===== src/rtl/rv_wb_pkg.sv =====
// Shared encodings for the RV32I writeback stage: result-select codes,
// load funct3 codes and the default datapath width.
package rv_wb_pkg;

   localparam int XLEN_DEF = 32;

   // Writeback result source select
   localparam logic [1:0] RES_ALU = 2'b00;
   localparam logic [1:0] RES_MEM = 2'b01;
   localparam logic [1:0] RES_PC4 = 2'b10;
   localparam logic [1:0] RES_IMM = 2'b11;

   // Load funct3 codes
   localparam logic [2:0] LD_B  = 3'b000;
   localparam logic [2:0] LD_H  = 3'b001;
   localparam logic [2:0] LD_W  = 3'b010;
   localparam logic [2:0] LD_BU = 3'b100;
   localparam logic [2:0] LD_HU = 3'b101;

endpackage


===== src/rtl/load_extend.sv =====
// Sub-word load extraction: picks the addressed byte/halfword out of the
// raw little-endian memory word and sign- or zero-extends it to XLEN.
// Halfword selection looks only at offset[1]; misaligned halves are
// trapped before they reach this stage.
module load_extend
   import rv_wb_pkg::*;
#(
   parameter int XLEN = XLEN_DEF
) (
   input  logic [XLEN-1:0] word_i,
   input  logic [1:0]      offset_i,
   input  logic [2:0]      load_type_i,
   output logic [XLEN-1:0] data_o
);

   logic [7:0]  byte_sel;
   logic [15:0] half_sel;

   // Select the addressed byte and halfword, then extend per load type
   always_comb begin
      byte_sel = word_i[8*offset_i +: 8];
      half_sel = offset_i[1] ? word_i[31:16] : word_i[15:0];
      data_o   = word_i;
      case (load_type_i)
         LD_B:    data_o = {{(XLEN-8){byte_sel[7]}}, byte_sel};
         LD_H:    data_o = {{(XLEN-16){half_sel[15]}}, half_sel};
         LD_BU:   data_o = {{(XLEN-8){1'b0}}, byte_sel};
         LD_HU:   data_o = {{(XLEN-16){1'b0}}, half_sel};
         LD_W:    data_o = word_i;
         default: data_o = word_i;   // reserved codes pass the full word
      endcase
   end

endmodule


===== src/rtl/writeback_stage_p.sv =====
// MEM/WB pipeline register plus writeback result selection.
// Capture priority per edge: FlushW > StallW > load. ValidW marks a real
// instruction in the WB slot; RegWriteW is only raised for a valid
// instruction with a nonzero destination, so x0 is never written.
// Optional feature macro: SUBWORD_LOAD_EN (byte/halfword load extraction;
// when undefined, load data is the raw memory word and LoadTypeM is ignored).
module writeback_stage_p
   import rv_wb_pkg::*;
#(
   parameter int XLEN = XLEN_DEF,
   parameter int RA_W = 5
) (
   input  logic            clk,
   input  logic            rst,
   input  logic            StallW,
   input  logic            FlushW,
   input  logic            RegWriteM,
   input  logic [1:0]      ResultSrcM,
   input  logic [2:0]      LoadTypeM,
   input  logic [RA_W-1:0] RdM,
   input  logic [XLEN-1:0] ALU_ResultM,
   input  logic [XLEN-1:0] ReadDataM,
   input  logic [XLEN-1:0] PCPlus4M,
   input  logic [XLEN-1:0] ImmExtM,
   output logic            RegWriteW,
   output logic [RA_W-1:0] RdW,
   output logic [XLEN-1:0] ResultW,
   output logic            ValidW
);

   logic            valid_q,      valid_d;
   logic            reg_write_q,  reg_write_d;
   logic [1:0]      result_src_q, result_src_d;
   logic [RA_W-1:0] rd_q,         rd_d;
   logic [XLEN-1:0] alu_result_q, alu_result_d;
   logic [XLEN-1:0] read_data_q,  read_data_d;
   logic [XLEN-1:0] pc_plus4_q,   pc_plus4_d;
   logic [XLEN-1:0] imm_ext_q,    imm_ext_d;
   logic [XLEN-1:0] load_data;

`ifdef SUBWORD_LOAD_EN
   logic [2:0] load_type_q, load_type_d;
`endif

   // Next-state: flush clears to a bubble, stall holds, otherwise capture M
   always_comb begin
      valid_d      = valid_q;
      reg_write_d  = reg_write_q;
      result_src_d = result_src_q;
      rd_d         = rd_q;
      alu_result_d = alu_result_q;
      read_data_d  = read_data_q;
      pc_plus4_d   = pc_plus4_q;
      imm_ext_d    = imm_ext_q;
`ifdef SUBWORD_LOAD_EN
      load_type_d  = load_type_q;
`endif
      if (FlushW) begin
         valid_d      = 1'b0;
         reg_write_d  = 1'b0;
         result_src_d = '0;
         rd_d         = '0;
         alu_result_d = '0;
         read_data_d  = '0;
         pc_plus4_d   = '0;
         imm_ext_d    = '0;
`ifdef SUBWORD_LOAD_EN
         load_type_d  = '0;
`endif
      end else if (!StallW) begin
         valid_d      = 1'b1;
         reg_write_d  = RegWriteM;
         result_src_d = ResultSrcM;
         rd_d         = RdM;
         alu_result_d = ALU_ResultM;
         read_data_d  = ReadDataM;
         pc_plus4_d   = PCPlus4M;
         imm_ext_d    = ImmExtM;
`ifdef SUBWORD_LOAD_EN
         load_type_d  = LoadTypeM;
`endif
      end
   end

   // WB pipeline register with asynchronous active-low clear
   always_ff @(posedge clk or negedge rst) begin
      if (!rst) begin
         valid_q      <= 1'b0;
         reg_write_q  <= 1'b0;
         result_src_q <= '0;
         rd_q         <= '0;
         alu_result_q <= '0;
         read_data_q  <= '0;
         pc_plus4_q   <= '0;
         imm_ext_q    <= '0;
`ifdef SUBWORD_LOAD_EN
         load_type_q  <= '0;
`endif
      end else begin
         valid_q      <= valid_d;
         reg_write_q  <= reg_write_d;
         result_src_q <= result_src_d;
         rd_q         <= rd_d;
         alu_result_q <= alu_result_d;
         read_data_q  <= read_data_d;
         pc_plus4_q   <= pc_plus4_d;
         imm_ext_q    <= imm_ext_d;
`ifdef SUBWORD_LOAD_EN
         load_type_q  <= load_type_d;
`endif
      end
   end

`ifdef SUBWORD_LOAD_EN
   load_extend #(
      .XLEN(XLEN)
   ) u_load_extend (
      .word_i      (read_data_q),
      .offset_i    (alu_result_q[1:0]),
      .load_type_i (load_type_q),
      .data_o      (load_data)
   );
`else
   // Word-only build: the load type has no effect on the result
   logic unused_load_type;
   assign unused_load_type = ^LoadTypeM;
   assign load_data        = read_data_q;
`endif

   // Result select on the registered source code
   always_comb begin
      ResultW = alu_result_q;
      case (result_src_q)
         RES_ALU: ResultW = alu_result_q;
         RES_MEM: ResultW = load_data;
         RES_PC4: ResultW = pc_plus4_q;
         RES_IMM: ResultW = imm_ext_q;
         default: ResultW = alu_result_q;
      endcase
   end

   assign ValidW    = valid_q;
   assign RdW       = rd_q;
   assign RegWriteW = reg_write_q & valid_q & (rd_q != '0);

endmodule


===== config.mk =====
export PLATFORM = ihp-sg13g2
export DESIGN_NAME = writeback_stage_p
export DESIGN_NICKNAME = d
export VERILOG_FILES = /design/src/rtl/rv_wb_pkg.sv /design/src/rtl/load_extend.sv /design/src/rtl/writeback_stage_p.sv
export SDC_FILE = /design/constraint.sdc
export NUM_CORES = 1
export LEC_CHECK = 0
export ABC_AREA = 0
export BUFFER_PORTS_ARGS = -buffer_cell sg13g2_buf_4
export CORE_MARGIN = 20
export CORE_UTILIZATION = 55
export CTS_CLUSTER_DIAMETER = 200
export DETAILED_ROUTE_END_ITERATION = 7
export PLACE_DENSITY_LB_ADDON = 0.3
export SKIP_CTS_REPAIR_TIMING = 1
export SLEW_MARGIN = 0
export SYNTH_ARGS = -nofsm -noshare
export SYNTH_HDL_FRONTEND = slang
export SYNTH_SLANG_ARGS = --single-unit
export TNS_END_PERCENT = 100

===== constraint.sdc =====
create_clock -name clk -period 0.8 [get_ports clk]
set_input_delay 0 -clock clk [delete_from_list [all_inputs] [get_ports clk]]
set_output_delay 0 -clock clk [all_outputs]
set_load 0.02 [all_outputs]

==> metrics.cfg, run 1 <==
[critical_path]
crit_slowest_cell=mux4_1
reg2reg_from=result_src_q[1]
r2r-end=result_src_q[1]
crit_type=flop to output pin
crit_end=ResultW[17]
critPathCaptureType=output pin
critPathLaunch=result_src_q[0]
r2r_slack_ns=0.12
arrival_ns=1.13
path_cells=buf_16 > buf_16 > mux4_1 > buf_4
cp.required_ns=0.80
critPathLaunchType=flop
ff2ff_path_depth=3
crit_fanout=8
critical_path.most_common_cell=buf_16
max_stage_delay_ns=0.24

[sta]
worst_pin_slew_ns=0.2572
rsz0062_at_grt=yes
fin_skew_ns=0
slew-limit-headroom_pct=89.74
finalCriticalPeriod_ns=1.128
drv_fanout=1
finalSetupViolCount=33
post-route-period-util_pct=141.0
hold_viol=0
fmax_ghz=0.8863
worst_slack_ns=-0.3283
slew_violations=0

[synth]
ys_seq_elements=137
ys_seq_area_share_pct=50.25
synth_fp_nets=780
syn_area_per_cell_sq_um=20.97
yosys_warnings=1
syn_inst=637
synthDistinctLibCells=13
netlist_area_sq_um=13360

[routing]
routed_via_density=6.116
routed-via-count=6685
post-route-drc-count=0
finalWirelength_um=34490
wl_per_cell_um=31.56
firstDrtPassIters=5
antenna_left=0
first_iter_violations=562

[finish]
syn_to_final_growth_pct=50.16
drive_gt1_share_pct=35.77
diodes=0
finalNonFillerCells=1093
final_cell_area_sq_um=20050
fin_nets=1229
final_util_pct=85.29
nFillCells=630

[global_routing]
antenna_found_initial=0
grt_start_max_net_pins=17
gr-total-overflow=0
grt_util_all_layers_pct=9.567
grt_pass1_vias=6087
grt_pass1_wl_um=42390

[clocking]
cts_buffers=49
clkSinkCount=137
clock_path_buffers=3
cts_tree=built
cts-root-buf=buf_8
clkLatencyLatePin_ns=0.37
clkTransAtPathRegs_ns=0.03
cts-htree-levels=5

[run_status]
violations=max-fanout violations, negative setup slack
status=complete, but fails checks

[floorplan]
core_area_sq_um=23510
ios=182
placementRows=40
die_h_um=195.8
die_width_um=195.8
nWellTaps=0
initial_core_util_pct=56.80
die-area_sq_um=38350

[power_and_ir_drop]
power.total_mw=20.87
worst_ir_drop_vdd_mv=12.48
leakagePower_nw=478.7
power_density_nw_per_um2=1041

[placed_design]
hpwl_um=21690
gp_congestion=0.5829
dp_cells=887
port_buffers=178
place_area_sq_um=16040

[hold_path]
hold_path.class=input pin to flop
whs_path_depth=4

[flow_run]
maxCapViolCount=0

==> Yosys cell counts <==
master,count,share of area [%]
mux4_1,32,9.1
buf_16,21,7.1
a21oi_1,45,3.1
nand2_1,137,7.4
a21oi_2,93,10
nor4_1,1,0.082
buf_1,1,0.054
dfrbpq_1,137,50
nand2b_1,136,9.2
inv_1,2,0.082
buf_4,12,1.3
buf_2,13,0.88
buf_8,7,1.2
==> state kept, by name, indices dropped and copies added, names as in the netlist <==
signal	count
load_data	32
ValidW	1
reg_write_q	1
result_src_q	2
imm_ext_q	32
alu_result_q	32
RdW	5
pc_plus4_q	32
==> kinds of logic after synthesis <==
| kind of cell | Yosys count | synth area share, % |
|---|---|---|
| AND/OR/NAND/NOR | 274 | 16.76 |
| AO/OA/AOI/OAI | 138 | 13.16 |
| flip-flops | 137 | 50.25 |
| buffers and inverters | 56 | 10.69 |
| multiplexers | 32 | 9.129 |
==> placed cells by master, fill, tap and decap left out <==
cell	count
buf_4	178
dlygate4sd3_1	139
nand2_1	137
nand2b_1	136
dfrbpq_1	134
a21oi_2	94
buf_1	69
buf_8	61
a21oi_1	44
buf_2	33
mux4_1	32
buf_16	21
inv_1	11
dfrbpq_2	3
nor4_2	1
==> stage by stage <==
stage | setup TNS [ns] | hold WS [ns] | setup slack, ns
2_1_floorplan | 0 | 0.09701 | 0.1624
3_3_place_gp | 0 | 0.1792 | 0.01432
3_5_place_dp | 0 | 0.1812 | 0.0001166
4_1_cts | -11.09 | -0.2161 | -0.3946
5_1_grt | -11.88 | 0.1750 | -0.3953
6_report | -9.809 | 0.1960 | -0.3283
==> layout make-up <==
class / instances / area [sq um] / area share (%)
Clock buffer: 49 / 1504 / 7.500
Inverter: 2 / 10.89 / 0.05428
Timing Repair Buffer: 452 / 6541 / 32.62
Clock inverter: 9 / 48.99 / 0.2443
Sequential cell: 137 / 6717 / 33.49
Multi-Input combinational cell: 444 / 5233 / 26.09
==> how the worst min path moves through the flow <==
stage,start,end,slack (ns)
5_1_grt,ImmExtM[0],imm_ext_q[0],0.17
2_1_floorplan,rst,RdW[0],0.1
4_1_cts,ALU_ResultM[3],alu_result_q[3],-0.22
3_5_place_dp,ALU_ResultM[3],alu_result_q[3],0.18
6_report,ReadDataM[16],load_data[16],0.20
3_3_place_gp,ALU_ResultM[19],alu_result_q[19],0.18
==> power by group <==
group	internal [mW]	switching [mW]
logic	1.51	0.959
registers	9.69	0.148
clock network	5.96	2.61
total	17.2	3.71
==> critical path: cells and delay by family (launching register included) <==
family,cells,cell delay (ns)
DFF,1,0.23
buffers and inverters,3,0.29
muxes,1,0.24
==> layer usage <==
layer	GRT usage [%]	up-vias	wire length (um)
Metal2	24.72	3196	19560
Metal3	14.70	272	13050
Metal5	0	-	18
Metal1	-	3213	-
Metal4	0	4	1859
No activity file was read; power rests on OpenSTA's default activity.
==> run 2: changes to the inputs <==
Settings changed: CORE_ASPECT_RATIO set to 1.25.
==> metrics.cfg, run 2 (same netlist as run 1, synthesis figures left out) <==
[floorplan]
initial_core_util_pct=56.41
placementRows=45
ios=182
nWellTaps=0
core_area_sq_um=23680
die_width_um=179.4
die-area_sq_um=38430
die_h_um=214.2

[global_routing]
antenna_found_initial=0
grt_pass1_vias=5913
gr-total-overflow=0
grt_pass1_wl_um=41720
grt_util_all_layers_pct=9.563
grt_start_max_net_pins=17

[power_and_ir_drop]
leakagePower_nw=490.3
p_clk_share_pct=41.1
netSwitchingPower_mw=3.678
worst_ir_drop_vdd_mv=16.99
p_int_mw=17.11
seqPwrFrac_pct=47.3
p_comb_share_pct=11.7
power.total_mw=20.79
p_sw_share_pct=17.69
power_density_nw_per_um2=1046

[critical_path]
cp_top_family=buffers and inverters
path_depth=4
path_buf_inv=3
critPathLaunch=result_src_q[0]
crit_type=flop to output pin
arrival_ns=1.11
ff2ff_path_depth=4
crit_end=ResultW[25]
r2r-end=result_src_q[0]
crit_slowest_cell=mux4_1
critPathLaunchType=flop
max_stage_delay_ns=0.26
critPathCaptureType=output pin
path_cells=buf_8 > buf_8 > mux4_1 > buf_4
critical_path.most_common_cell=buf_8
cp.required_ns=0.80
r2r_slack_ns=0.17
crit_fanout=5
reg2reg_from=result_src_q[0]

[finish]
layout_commonest_cell=buf_4
drive_gt1_share_pct=34.74
final_cell_mix=182 x buf_4, 142 x dlygate4sd3_1, 137 x nand2_1, 136 x nand2b_1, 132 x dfrbpq_1
syn_to_final_growth_pct=48.85
final_util_pct=83.96
diodes=0
fin_nets=1224

[routing]
routed_via_density=6.025
first_iter_violations=440
post-route-drc-count=0
routed-via-count=6555
finalWirelength_um=33820
wl_per_cell_um=31.09
antenna_left=0
firstDrtPassIters=4

[sta]
post-route-period-util_pct=139.3
slew_violations=0
fin_skew_ns=0
finalSetupViolCount=78
worst_pin_slew_ns=0.2520
tns_ns=-11.15
fmax_ghz=0.8972
hold_viol=0
slew-limit-headroom_pct=89.95
drv_fanout=1
worst_slack_ns=-0.3146
rsz0062_at_grt=yes
hold_ws_ns=0.01227
finalCriticalPeriod_ns=1.115

[placed_design]
gp_congestion=0.5602
place_ws_ns=0.02954
hpwl_um=21270
port_buffers=178

[clocking]
clkLatencyLatePin_ns=0.36
cts-htree-levels=5
clock_path_buffers=3
clkTransAtPathRegs_ns=0.03
cts_tree=built
cts_buffers=49
clkSinkCount=137
cts-root-buf=buf_8

[run_status]
violations=max-fanout violations, negative setup slack
status=complete, but fails checks

[hold_path]
hold_path.class=input pin to flop

[flow_run]
maxCapViolCount=0

run 2: how the worst min path moves through the flow:
stage                  startpoint                to  slack (ns)  cells after the start
floorplan                     rst            RdW[0]         0.1                      0
global placement     ReadDataM[6]      load_data[6]        0.18                      3
detailed placement  ReadDataM[15]     load_data[15]        0.18                      3
CTS                 ReadDataM[15]     load_data[15]       -0.20                      3
global route               StallW     load_data[31]       0.006                      5
finish                     StallW  alu_result_q[12]        0.01                      4
run 2: metal layers:
metal | vias to the layer above | routed length, um | GRT usage, %
Metal4 | 0 | 1685 | 0.1170
Metal1 | 3195 | - | -
Metal2 | 3107 | 19760 | 25.76
Metal5 | - | 0 | 0
Metal3 | 253 | 12370 | 13.67
run 2: power groups by stage:
stage	Clock (mW)	Combinational, mW	Sequential, mW
after floorplan	0	1.13	9.84
after global placement	0	1.84	9.86
after detailed placement	0	1.88	9.88
after CTS	8.48	1.89	9.81
after global routing	8.89	2.56	9.85
final	8.54	2.43	9.83
run 2: area by class of cell:
| cell class | instances | area [sq um] |
|---|---|---|
| inverter | 2 | 10.89 |
| clock inverter | 9 | 48.99 |
| sequential | 137 | 6721 |
| fill | 680 | 3798 |
| multi-input combinational | 444 | 5227 |
| clock buffer | 49 | 1504 |
| timing repair buffer | 447 | 6369 |
run 2: tightest hold or removal path, delay by kind of cell:
family,cells,cell delay (ns)
AOI/OAI and AO/OA,1,0.05
and+or+nand+nor,1,0.07
buffers and inverters,2,0.22
run 2: metrics by stage:
step / area (sq um) / std cells
2_1_floorplan: 13360 / 637
3_3_place_gp: 15850 / 879
3_5_place_dp: 15870 / 881
4_1_cts: 17420 / 939
5_1_grt: 19880 / 1088
6_report: 19880 / 1088
==> run 3: changes to the inputs <==
Settings changed: PLACE_DENSITY set to 0.78, PLACE_DENSITY_LB_ADDON 0.3 to unset.
==> metrics.cfg, run 3 (same netlist as run 1, synthesis figures left out) <==
[power_and_ir_drop]
seqPwrFrac_pct=47.5
leakagePower_nw=486.8
p_comb_share_pct=11.5
worst_ir_drop_vdd_mv=78.76
p_sw_share_pct=17.49
p_clk_share_pct=41.0
power_density_nw_per_um2=1050
netSwitchingPower_mw=3.623
p_int_mw=17.08

[critical_path]
cp.required_ns=0.80
critPathLaunch=result_src_q[0]
arrival_ns=1.11
ff2ff_path_depth=4
reg2reg_from=result_src_q[1]
crit_type=flop to output pin
critPathLaunchType=flop
critPathCaptureType=output pin
crit_fanout=6

[clocking]
cts-root-buf=buf_8
clkSinkCount=137
clkLatencyLatePin_ns=0.36
cts_tree=built
clkTransAtPathRegs_ns=0.02
clock_path_buffers=3
cts-htree-levels=5
cts_buffers=49

[hold_path]
holdCritStartpoint=StallW
whs_path_depth=4
hold_path.class=input pin to flop

[sta]
worst_slack_ns=-0.3058
worst_pin_slew_ns=0.2754
finalSetupViolCount=52
post-route-period-util_pct=138.2
tns_ns=-9.253
rsz0062_at_grt=yes
drv_fanout=1
finalCriticalPeriod_ns=1.106
slew_violations=0
fmax_ghz=0.9043
fin_skew_ns=0
slew-limit-headroom_pct=89.02
hold_viol=0

[run_status]
status=complete, but fails checks
violations=max-fanout violations, negative setup slack

[finish]
diodes=0
fin_nets=1215
syn_to_final_growth_pct=47.67
final_cell_mix=184 x buf_4, 139 x dlygate4sd3_1, 137 x nand2_1, 136 x nand2b_1, 133 x dfrbpq_1
multi_input_comb_area_sq_um=5227
layout_commonest_cell=buf_4
regArea_sq_um=6719
finalNonFillerCells=1079
drive_gt1_share_pct=35.22
final_util_pct=83.30
nFillCells=744

[floorplan]
die_width_um=179.4
ios=182
die-area_sq_um=38430
core_area_sq_um=23680
nWellTaps=0
placementRows=45
die_h_um=214.2
initial_core_util_pct=56.41

[routing]
finalWirelength_um=33820
routed-via-count=6489
first_iter_violations=405
wl_metal3_um=12130
routed_via_density=6.014
post-route-drc-count=0
routed-wl-metal4_um=1850
wl_metal2_um=19840
firstDrtPassIters=5
antenna_left=0
wl_per_cell_um=31.35

[global_routing]
grt_start_max_net_pins=17
use_metal4_pct=0.08190
gr-total-overflow=0
grt_pass1_vias=5962
use_metal2_pct=25.49
grt_util_all_layers_pct=9.485
antenna_found_initial=0
grt_pass1_wl_um=41470
top_usage_layer=Metal2
grt_use_metal3_pct=13.63

[placed_design]
dp_cells=879
gp_congestion=0.5574
port_buffers=178
place_ws_ns=0.02137
hpwl_um=21360

[flow_run]
maxCapViolCount=0

## run 3: cell types whose count changed in the layout (fill, tap and decap cells not counted)
cell	previous run	this run
buf_1	75	66
buf_2	23	31
buf_8	55	47
dlygate4sd3_1	142	139
buf_4	182	184
buf_16	19	20
dfrbpq_1	132	133
dfrbpq_2	5	4
## run 3: routing by layer
metal | share of wire, % | up-vias
Metal1 | - | 3174
Metal2 | 59 | 3095
Metal3 | 36 | 220
Metal4 | 5.5 | 0
Metal5 | 0 | -
## run 3: area by class of cell
type                            count  share of cell area [%]
Sequential cell                   137                   34.07
Inverter                            2                 0.05520
Timing Repair Buffer              438                   31.50
Clock inverter                      9                  0.2484
Clock buffer                       49                   7.627
Multi-Input combinational cell    444                   26.50
## run 3: power by group through the flow
stage	clock, mW	sequential, mW	combinational (mW)
2_1_floorplan	0	9.84	1.13
3_3_place_gp	0	9.87	1.81
3_5_place_dp	0	9.88	1.86
4_1_cts	8.45	9.81	1.87
5_1_grt	8.86	9.85	2.53
6_report	8.49	9.83	2.38
## run 3: worst max-delay path: stages (launching register included)
cell and delay (ns):
dfrbpq_2 0.20, buf_8 0.11, buf_16 0.09, mux4_1 0.24
buf_4 0.10
## run 3: final timing paths
check	endpoint	slack [ns]
worst max-delay path	ResultW[12]	-0.31
worst min-delay path	pc_plus4_q[18]	0.009
worst max register to register	result_src_q[1]	0.11
worst min register to register	load_data[10]	0.29
max in group asynchronous	imm_ext_q[15]	0.13
min in group asynchronous	alu_result_q[8]	0.24
## run 3: through the flow
step	total power, mW	hold slack, ns	area (sq um)
after floorplan	10.98	0.09701	13360
after global placement	11.68	0.1805	15780
after detailed placement	11.73	0.1848	15780
after CTS	20.14	-0.2047	17340
after global routing	21.24	0.009812	19720
final	20.71	0.008578	19720
